## src/rtl/div_unit_multi.sv

```systemverilog
// Multi-cycle integer divider for the execution stage.
// Retires BITS_PER_CYCLE quotient bits per iteration using chained restoring
// steps, and returns either the quotient or the remainder. One operation is in
// flight at a time, with valid/ready handshakes toward the reservation station
// and the CDB arbiter.
module div_unit_multi #(
  parameter int RS_ID_WIDTH    = 5,
  parameter int WIDTH          = 32,
  parameter int BITS_PER_CYCLE = 1
) (
  input  logic                   clk,
  input  logic                   rst,
  input  logic                   input_valid,
  output logic                   input_ready,
  input  logic [RS_ID_WIDTH-1:0] rs_id_in,
  input  logic [4:0]             result_reg_addr_in,
  input  logic [WIDTH-1:0]       op1,
  input  logic [WIDTH-1:0]       op2,
  input  logic                   div_signed,
  input  logic                   want_remainder,
  input  logic                   alter_OV,
  input  logic                   alter_CR0,
  output logic                   output_valid,
  input  logic                   output_ready,
  output logic [RS_ID_WIDTH-1:0] rs_id_out,
  output logic [4:0]             result_reg_addr_out,
  output logic [WIDTH-1:0]       result,
  output logic                   ov,
  output logic                   ov_valid,
  output logic                   cr0_valid
);

  localparam int ITERS = WIDTH / BITS_PER_CYCLE;
  localparam int CW    = $clog2(ITERS + 1);
  localparam logic [CW-1:0]    LAST    = CW'(ITERS - 1);
  localparam logic [WIDTH-1:0] MIN_VAL = {1'b1, {(WIDTH-1){1'b0}}};

  typedef enum logic [1:0] {IDLE, PREP, ITER, DONE} state_t;

  state_t state, state_next;

  logic [WIDTH-1:0]       dvd_r;
  logic [WIDTH-1:0]       dvs_r;
  logic [WIDTH-1:0]       quo_r;
  logic [WIDTH:0]         acc_r;
  logic [WIDTH-1:0]       res_r;
  logic [CW-1:0]          cnt_r;
  logic                   sgn_r;
  logic                   rem_r;
  logic                   qneg_r;
  logic                   rneg_r;
  logic                   ov_r;
  logic                   aov_r;
  logic                   acr_r;
  logic [RS_ID_WIDTH-1:0] rs_id_r;
  logic [4:0]             addr_r;

  logic                   accept;
  logic                   dvd_neg;
  logic                   dvs_neg;
  logic [WIDTH-1:0]       dvd_mag;
  logic [WIDTH-1:0]       dvs_mag;
  logic                   exc;
  logic [WIDTH:0]         acc_step;
  logic [WIDTH-1:0]       quo_step;
  logic [WIDTH-1:0]       quo_sel;
  logic [WIDTH-1:0]       rem_sel;

  assign input_ready = (state == IDLE) | ((state == DONE) & output_ready);
  assign accept      = input_valid & input_ready;

  // Operand signs and magnitudes, used during PREP; dvs_r still holds the raw
  // divisor in that cycle and is overwritten with its magnitude at PREP exit.
  assign dvd_neg = sgn_r & dvd_r[WIDTH-1];
  assign dvs_neg = sgn_r & dvs_r[WIDTH-1];
  assign dvd_mag = dvd_neg ? (~dvd_r + 1'b1) : dvd_r;
  assign dvs_mag = dvs_neg ? (~dvs_r + 1'b1) : dvs_r;
  assign exc     = (dvs_r == '0) | (sgn_r & (dvd_r == MIN_VAL) & (dvs_r == '1));

  // One iteration cycle: BITS_PER_CYCLE chained shift/compare/subtract steps.
  always_comb begin
    logic [WIDTH:0]   a;
    logic [WIDTH-1:0] q;
    a = acc_r;
    q = quo_r;
    for (int i = 0; i < BITS_PER_CYCLE; i++) begin
      a = {a[WIDTH-1:0], q[WIDTH-1]};
      q = {q[WIDTH-2:0], 1'b0};
      if (a >= {1'b0, dvs_r}) begin
        a    = a - {1'b0, dvs_r};
        q[0] = 1'b1;
      end
    end
    acc_step = a;
    quo_step = q;
  end

  // Apply the recorded signs to the values produced by the final iteration.
  assign quo_sel = qneg_r ? (~quo_step + 1'b1) : quo_step;
  assign rem_sel = rneg_r ? (~acc_step[WIDTH-1:0] + 1'b1) : acc_step[WIDTH-1:0];

  // State register.
  always_ff @(posedge clk) begin
    if (rst) state <= IDLE;
    else     state <= state_next;
  end

  // Next-state selection; DONE can hand straight over to PREP on a new accept.
  always_comb begin
    state_next = state;
    case (state)
      IDLE: if (input_valid) state_next = PREP;
      PREP: state_next = exc ? DONE : ITER;
      ITER: if (cnt_r == LAST) state_next = DONE;
      DONE: if (output_ready) state_next = input_valid ? PREP : IDLE;
      default: state_next = IDLE;
    endcase
  end

  // Operand capture, sign preparation, iteration and result latching.
  always_ff @(posedge clk) begin
    if (rst) begin
      dvd_r   <= '0;
      dvs_r   <= '0;
      quo_r   <= '0;
      acc_r   <= '0;
      res_r   <= '0;
      cnt_r   <= '0;
      sgn_r   <= 1'b0;
      rem_r   <= 1'b0;
      qneg_r  <= 1'b0;
      rneg_r  <= 1'b0;
      ov_r    <= 1'b0;
      aov_r   <= 1'b0;
      acr_r   <= 1'b0;
      rs_id_r <= '0;
      addr_r  <= '0;
    end else begin
      if (accept) begin
        dvd_r   <= op1;
        dvs_r   <= op2;
        sgn_r   <= div_signed;
        rem_r   <= want_remainder;
        aov_r   <= alter_OV;
        acr_r   <= alter_CR0;
        rs_id_r <= rs_id_in;
        addr_r  <= result_reg_addr_in;
      end
      case (state)
        PREP: begin
          qneg_r <= dvd_neg ^ dvs_neg;
          rneg_r <= dvd_neg;
          if (exc) begin
            res_r <= '0;
            ov_r  <= 1'b1;
          end else begin
            ov_r  <= 1'b0;
            acc_r <= '0;
            quo_r <= dvd_mag;
            dvs_r <= dvs_mag;
            cnt_r <= '0;
          end
        end
        ITER: begin
          acc_r <= acc_step;
          quo_r <= quo_step;
          cnt_r <= cnt_r + 1'b1;
          if (cnt_r == LAST) res_r <= rem_r ? rem_sel : quo_sel;
        end
        default: ;
      endcase
    end
  end

  assign output_valid        = (state == DONE);
  assign rs_id_out           = rs_id_r;
  assign result_reg_addr_out = addr_r;
  assign result              = res_r;
  assign ov                  = ov_r;
  assign ov_valid            = aov_r;
  assign cr0_valid           = acr_r;

endmodule

```

## config.mk

```make
export PLATFORM = asap7
export DESIGN_NAME = div_unit_multi
export DESIGN_NICKNAME = d
export VERILOG_FILES = /design/src/rtl/div_unit_multi.sv
export SDC_FILE = /design/constraint.sdc
export NUM_CORES = 1
export LEC_CHECK = 0
export ABC_AREA = 0
export BUFFER_PORTS_ARGS = -buffer_cell BUFx2_ASAP7_75t_R
export CAP_MARGIN = 20
export CORE_MARGIN = 3
export CORE_UTILIZATION = 60
export CORNER = BC
export CTS_CLUSTER_DIAMETER = 50
export DETAILED_ROUTE_END_ITERATION = 12
export PLACE_DENSITY = 0.86
export RECOVER_POWER = 100
export SLEW_MARGIN = 0
export SYNTH_ARGS = -nofsm -noshare
export SYNTH_HDL_FRONTEND = slang
export SYNTH_SLANG_ARGS = --single-unit
```

## constraint.sdc

```tcl
# times in ps, capacitances in fF
create_clock -name clk -period 559 [get_ports clk]
set_input_delay 55.9 -clock clk [delete_from_list [all_inputs] [get_ports clk]]
set_output_delay 55.9 -clock clk [all_outputs]
set_load 2 [all_outputs]
```

==> results of run 1 <==
cell type report:
type,instances,area [um2]
clock buffers,20,3.99
well taps,142,4.14
multi-input cells,1337,153
inverters,135,5.99
fillers,1839,136
flip-flops and latches,185,53.9
repair buffers,151,11.3
clock inverters,12,2.97
sequential cells by signal (all words and copies together) (netlist names):
| name | flops |
|---|---|
| dvd_r | 32 |
| sgn_r | 1 |
| rem_r | 1 |
| rneg_r | 1 |
| ov | 1 |
| result_reg_addr_out | 5 |
| rs_id_out | 5 |
| state | 2 |
| dvs_r | 32 |
| ov_valid | 1 |
| quo_r | 32 |
| acc_r | 32 |
| cnt_r | 6 |
| qneg_r | 1 |
| cr0_valid | 1 |
| result | 32 |
synthesized netlist by cell type, types with 6 or more instances:
library cell / count / share of area (%)
AND2x2: 139 / 5.4
AND2x4: 17 / 1.1
AND3x1: 77 / 3.0
AND4x1: 38 / 1.7
AND5x1: 8 / 0.41
AND5x2: 7 / 0.90
AO211x2: 12 / 1.2
AO21x1: 131 / 5.1
AO221x1: 23 / 1.5
AO22x1: 26 / 1.5
AO31x2: 10 / 1.0
AO32x1: 70 / 3.6
AOI211x1: 25 / 1.9
AOI21x1: 15 / 0.77
AOI221x1: 7 / 0.63
AOI22x1: 15 / 0.97
BUFx2: 104 / 3.4
BUFx3: 14 / 0.54
BUFx6f: 20 / 1.3
DFFHQNx1: 185 / 24
INVx1: 131 / 2.5
MAJx2: 9 / 0.52
NAND2x1: 110 / 4.3
NOR2x1: 48 / 1.9
NOR3x1: 8 / 0.57
OA211x2: 114 / 5.9
OA21x2: 95 / 4.3
OA22x2: 6 / 0.39
OA31x2: 6 / 0.58
OAI21x1: 25 / 1.3
OAI22x1: 24 / 1.5
OR2x2: 39 / 1.5
OR3x1: 37 / 1.4
OR4x1: 17 / 0.77
OR5x1: 11 / 0.57
XNOR2x2: 119 / 8.4
XOR2x2: 28 / 2.0
worst reg2reg max path, stage delays in order (launching register included):
cell	delay, ps
DFFHQNx1	67
AND4x1	47
AND5x1	45
AND5x2	35
AND2x4	19
AND5x1	41
AND5x1	39
AND2x4	20
AND4x1	34
AO21x1	34
NAND2x1	53
BUFx2	48
OAI22x1	16
OA21x2	21
metal layers:
metal  global-route usage [%]  vias to the layer above  routed length (um)
M7                          0                        -                   0
M6                          0                        0                   0
M5                       3.16                        0                 228
M4                       3.27                      154                 820
M3                       20.2                     1488                2760
M2                       22.2                     9632                1840
M1                          -                     6555                   -
cell families (layout without fill, tap and decap cells):
logic type	after synthesis	in the layout	share of synthesized area (%)
AO/OA/AOI/OAI	609	609	32.5
XOR/XNOR	155	155	11.0
adder cells (fa/ha/maj)	10	10	0.612
buffers and inverters	278	318	8.14
flip-flops	185	185	23.8
AND/OR/NAND/NOR	563	563	23.9
stage by stage:
stage	std cells	instance area (um2)
after floorplan	1800	226
after detailed placement	1950	230
after global routing	1982	236
final	1982	236
after global placement	1950	230
after CTS	1982	237
path summary, 6_finish.rpt:
kind	end	depth (start not counted)	slack, ps
max reg2reg	quo_r[6]	13	33
min reg2reg	result[21]	1	36
min	rs_id_out[0]	2	7
max	quo_r[6]	13	33
==> metrics.yaml, run 1 <==
slowest_delay_ps: 67
rsz0062_at_grt: "no"
maxCapViolations: 0
core_um2: 372
ys_seq_area_share_pct: 23.8
postRouteAntennaNets: 0
cts_tree: "built"
dp_hpwl_um: 4330
place_ws_ps: 67.2
crit_buf_inv: 1
routabilityCongestion: 0.628
syn_area_um2: 226
fmaxAchievable_mhz: 1900
io_buffers: 128
grt_pass1_vias: 15600
synth_cell_types: 53
min_from: "rs_id_in[0]"
cts_buffers: 17
grt_pass1_wl_um: 8410
diodes: 0
startpoint: "dvs_r[0]"
clkTransAtPathRegs_ps: 15
die_w_um: 25.4
cts_sinks: 185
clk_latency_ps: 69
slew_viol_final: 0
worstPathArrival_ps: 586
outcome: "complete, no violations"
cpMaxStageDelayCell: "DFFHQNx1"
cts_resized: 0
period_minus_slack_ps: 526
viasPerCell: 9.00
setup_ws_ps: 33.4
hp-class: "in -> reg"
grt_max_degree: 73
hold_buffers: 0
slew_headroom_pct: 23.0
path_class: "reg -> reg"
netlist_instances: 1800
synth_nets: 1883
dr.pass1.iters: 4
path_delay_family: "simple AND/OR/NAND/NOR gates"
setup_viol_count_final: 0
die_area_um2: 646
final_util_pct: 63.4
hold_slack_ps: 6.63
end_kind: "flop"
worst-slew-pin-transition_ps: 246
hold_viol: 0
routed_wl_um: 5650
critPathRequiredTime_ps: 619
startpoint_type: "flop"
areaGrowthSynthToFinish_pct: 4.10
drive_above_1_share_pct: 43.0
track_usage_pct: 10.1
drt_iter0_drc: 538
synth-seq-cells: 185
postCtsSetupBuffers: 0
finalCritPeriodShare_pct: 94.0
wl_per_cell_um: 2.85
crit_chain: "AND4x1 > AND5x1 > AND5x2 > AND2x4 > AND5x1 > AND5x1 > AND2x4 > AND4x1 > AO21x1 > NAND2x1 > BUFx2 > OAI22x1 > OA21x2"
root_buffer: "BUFx4"
rr_startpoint: "dvs_r[0]"
async_flop_share_pct: 0
num_vias: 17800
syn_avg_cell_area_um2: 0.126
critPathMostFrequentCell: "AND5x1"
cts-htree-levels: 4
grt_overflow: 0
clock_path_buffers: 2
tns_ps: 0
rows: 71
mostFrequentLayoutCells: "DFFHQNx1 (185), AND2x2 (140), BUFx2 (137), AO21x1 (132), INVx1 (130)"
yosysWarnings: 1
pin_count: 129
skew_ps: 6.01
synthFlopType: "DFFHQNx1"
drcViolationCount: 0
fp.dieH_um: 25.4
start_util_pct: 60.9
path_max_fanout: 14
layout_commonest_cell: "DFFHQNx1"
nNetsFinal: 1910
Power of run 1 is left out: the tool's default activity adds up to more than one toggle a clock period on the data nets, which glitch-free logic cannot reach.
==> inputs of run 2 (changes only) <==
--- a/config.mk
+++ b/config.mk
@@ -9,12 +9,13 @@
 export BUFFER_PORTS_ARGS = -buffer_cell BUFx2_ASAP7_75t_R
 export CAP_MARGIN = 20
 export CORE_MARGIN = 3
-export CORE_UTILIZATION = 60
+export CORE_UTILIZATION = 50
 export CORNER = BC
 export CTS_CLUSTER_DIAMETER = 50
 export DETAILED_ROUTE_END_ITERATION = 12
-export PLACE_DENSITY = 0.86
+export PLACE_DENSITY = 0.75
 export RECOVER_POWER = 100
+export REMOVE_ABC_BUFFERS = 1
 export SLEW_MARGIN = 0
 export SYNTH_ARGS = -nofsm -noshare
 export SYNTH_HDL_FRONTEND = slang
==> run 2 against run 1 <==
  * Fmax shrank 1.5%
  * Worst hold slack lost 0.68 ps
  * Die area increased by 15%
  * Sequential cell count stayed put
  * Clock skew is 0.71 ps higher
  * Clock-buffer cell count is 3 higher
  * Final cell count is 0.61% higher
  * Global-route usage shrank 1.3 points
  * Register-to-register slack got worse by 8 ps
  * Design area hardly changed
  * Non-clock buffer count increased by 1
  * Critical endpoint is now quo_r[0]
  * Largest cell class unchanged
==> metrics.yaml, run 2 (synthesis results as in run 1) <==
grt_util_m4_pct: 2.91
diodes: 0
grt_overflow: 0
io_buffers: 128
cts_sinks: 185
maxCapViolations: 0
skew_ps: 6.72
rows: 77
endpoint: "quo_r[0]"
grt_pass1_wl_um: 8440
fillCellCount: 2290
r2r-end: "quo_r[0]"
cts_tree: "built"
track_usage_pct: 8.81
end_kind: "flop"
setup_viol_count_final: 0
hp-class: "in -> reg"
path_max_fanout: 14
path_class: "reg -> reg"
drt_iter0_drc: 555
rr_startpoint: "dvs_r[0]"
slew_headroom_pct: 20.7
grt_pass1_vias: 15600
grt_max_degree: 76
hold_buffers: 0
worst-slew-pin-transition_ps: 254
cpMaxStageDelayCell: "DFFHQNx1"
reg2regPathDepth: 13
gr-usage-m3_pct: 17.8
path_delay_family: "simple AND/OR/NAND/NOR gates"
hold_viol: 0
dr.pass1.iters: 4
clock_path_buffers: 2
grt.busiest_layer: "M2"
startpoint: "dvs_r[0]"
critPathRequiredTime_ps: 622
worstPathArrival_ps: 596
postRouteAntennaNets: 0
root_buffer: "BUFx4"
die_area_um2: 744
tns_ps: 0
core_um2: 441
drcViolationCount: 0
period_minus_slack_ps: 533
cp_num_cells: 13
outcome: "complete, no violations"
drive_above_1_share_pct: 43.0
cts-htree-levels: 4
clkTransAtPathRegs_ps: 16
nNetsFinal: 1911
crit_buf_inv: 1
postCtsSetupBuffers: 0
routabilityCongestion: 0.614
critPathMostFrequentCell: "AND5x1"
pin_count: 129
mostFrequentLayoutCells: "DFFHQNx1 (185), AND2x2 (141), BUFx2 (134), AO21x1 (132), INVx1 (130)"
viasPerCell: 8.80
fmaxAchievable_mhz: 1880
routed_wl_um: 5640
rsz0062_at_grt: "no"
crit_chain: "AND4x1 > AND5x1 > AND5x1 > AND2x2 > AND5x1 > AND5x1 > AND2x2 > AND4x1 > AO21x1 > NAND2x2 > BUFx3 > OA211x2 > OA21x2"
start_util_pct: 51.3
die_w_um: 27.3
startpoint_type: "flop"
fp.dieH_um: 27.3
dp_hpwl_um: 4270
cts_resized: 0
slowest_delay_ps: 66
wl_per_cell_um: 2.83
layout_commonest_cell: "DFFHQNx1"
finalCritPeriodShare_pct: 95.4
multi_input_area_um2: 153
clk_latency_ps: 69
grtUsagem2_pct: 19.4
regArea_um2: 53.9
cts_buffers: 17
areaGrowthSynthToFinish_pct: 4.07
rrSetupSlack_ps: 26
slew_viol_final: 0
num_vias: 17500
-- run 2: worst min path at each step --
stage               slack, ps  depth (start not counted)  startpoint         end
floorplan                  34                          1  result[25]  result[25]
global placement           35                          1  result[25]  result[25]
detailed placement         36                          1  result[25]  result[25]
CTS                         2                          2     op1[10]   dvd_r[10]
global route              0.7                          2     op1[30]   dvd_r[30]
finish                      6                          2     op1[14]   dvd_r[14]
-- run 2: per-stage QoR --
stage	worst slack, ps	hold slack (ps)	std cells	utilization (%)	cell area (um2)
after floorplan	2.76	34.0	1657	-	214
after global placement	47.3	35.0	1963	52.2	230
after detailed placement	41.4	35.7	1963	52.2	230
after CTS	45.3	1.57	1994	53.6	237
after global routing	16.4	0.734	1994	53.4	235
final	25.7	5.95	1994	53.4	235
-- run 2: area by class of cell --
class                           instances  area share [%]
Timing Repair Buffer                  152            4.93
Tap cell                              154            1.91
Sequential cell                       185            22.9
Multi-Input combinational cell       1337            65.0
Clock buffer                           23            2.08
Clock inverter                          8           0.632
Inverter                              135            2.54
-- run 2: per-layer routing --
layer / vias to the layer above / wire length (um)
M1: 6556 / -
M5: 0 / 222
M2: 9677 / 2010
M3: 1158 / 2740
M7: - / 0
M6: 0 / 0
M4: 155 / 669
Power of run 2 is left out for the same reason.
==> inputs of run 3 (changes only) <==
==> constraint.sdc (replaced) <==
# times in ps, capacitances in fF
create_clock -name clk -period 575 [get_ports clk]
set_input_delay 57.5 -clock clk [delete_from_list [all_inputs] [get_ports clk]]
set_output_delay 57.5 -clock clk [all_outputs]
set_load 2 [all_outputs]
==> run 3 against run 2 <==
  * The run now ends with max-slew violations unresolved
  * Core utilization rose by 0.21 points
  * Sequential share of layout area decreased by 0.090 points
  * Register-to-register slack gained 12 ps
  * Worst hold slack improved by 2.0 ps
  * Die area is the same
  * Non-clock buffer count unchanged
  * Critical endpoint is now result[28]
==> metrics.yaml, run 3 (synthesis results as in run 1) <==
areaGrowthSynthToFinish_pct: 4.48
worstPathArrival_ps: 601
rsz0062_at_grt: "no"
fmaxAchievable_mhz: 1860
grt.busiest_layer: "M2"
dp_hpwl_um: 4320
nNetsFinal: 1911
drive_above_1_share_pct: 43.1
setup_viol_count_final: 0
viasPerCell: 8.83
diodes: 0
hp-class: "in -> reg"
routabilityCongestion: 0.625
clkTransAtPathRegs_ps: 16
setup_ws_ps: 37.3
path_class: "reg -> reg"
dr.pass1.iters: 4
routed_wl_um: 5710
start_util_pct: 51.3
hold_buffers: 0
grt_pass1_wl_um: 8550
cpMaxStageDelayCell: "DFFHQNx1"
root_buffer: "BUFx4"
grt_util_m4_pct: 2.95
maxCapViolations: 0
drt_iter0_drc: 581
critPathRequiredTime_ps: 638
crit_chain: "AND4x1 > AND5x1 > AND5x1 > AND2x2 > AND5x1 > AND5x1 > AND2x2 > AND4x1 > AOI21x1 > AO21x1 > AND2x2 > AO32x1 > AO21x1"
grt_max_degree: 85
hold_viol: 0
pin_count: 129
skew_ps: 5.91
fp.dieH_um: 27.3
cts-htree-levels: 4
end_kind: "flop"
core_um2: 441
hold_slack_ps: 7.94
tns_ps: 0
die_w_um: 27.3
finalCritPeriodShare_pct: 93.5
grt_pass1_vias: 15600
layout_commonest_cell: "DFFHQNx1"
slowest_delay_ps: 68
period_minus_slack_ps: 538
cts_tree: "built"
violations: "max-slew violations"
mostFrequentLayoutCells: "DFFHQNx1 (185), AND2x2 (142), BUFx2 (134), AO21x1 (132), INVx1 (130)"
startpoint_type: "flop"
grtUsagem2_pct: 19.7
cts_buffers: 17
rows: 77
io_buffers: 128
drcViolationCount: 0
clk_latency_ps: 68
path_delay_family: "simple AND/OR/NAND/NOR gates"
track_usage_pct: 8.93
cts_sinks: 185
outcome: "finished, violations left"
num_vias: 17600
path_max_fanout: 27
worst-slew-pin-transition_ps: 367
die_area_um2: 744
crit_buf_inv: 0
grt_overflow: 0
gr-usage-m3_pct: 17.7
critPathMostFrequentCell: "AND5x1"
postRouteAntennaNets: 0
postCtsSetupBuffers: 0
slew_viol_final: 45
place_ws_ps: 76.0
cts_resized: 0
wl_per_cell_um: 2.86
slew_headroom_pct: -14.7
clock_path_buffers: 2
## run 3: path summary, 6_finish.rpt
| check | start | end | slack [ps] | depth (start not counted) |
|---|---|---|---|---|
| min | op1[20] | dvd_r[20] | 8 | 2 |
| min reg2reg | result[25] | result[25] | 35 | 1 |
| max | dvs_r[0] | result[28] | 37 | 13 |
| max reg2reg | dvs_r[0] | result[28] | 37 | 13 |
## run 3: stage by stage
stage / instances / area (um2) / util (%)
2_1_floorplan: 1657 / 214 / -
3_3_place_gp: 1963 / 230 / 52.1
3_5_place_dp: 1963 / 230 / 52.1
4_1_cts: 1995 / 237 / 53.8
5_1_grt: 1995 / 236 / 53.6
6_report: 1995 / 236 / 53.6
## run 3: per-layer routing
metal  part of all wire [%]  wire length, um  vias to the layer above
M7                        0                0                        -
M6                        0                0                        0
M5                      4.4              250                        0
M4                       12              708                      154
M3                       48             2750                     1258
M2                       35             2000                     9642
M1                        -                -                     6559
## run 3: area by class of cell
type | instances | area [um2]
repair buffers | 152 | 11.5
multi-input cells | 1337 | 153
clock inverters | 8 | 1.97
well taps | 154 | 4.49
clock buffers | 24 | 5.50
inverters | 135 | 5.99
fillers | 2259 | 205
flip-flops and latches | 185 | 53.9
## run 3: worst reg2reg max path, stage by stage, from the launching register on
cell	delay, ps
DFFHQNx1	68
AND4x1	47
AND5x1	45
AND5x1	38
AND2x2	24
AND5x1	42
AND5x1	40
AND2x2	26
AND4x1	35
AOI21x1	14
AO21x1	66
AND2x2	48
AO32x1	25
AO21x1	17
Power of run 3 is left out for the same reason.
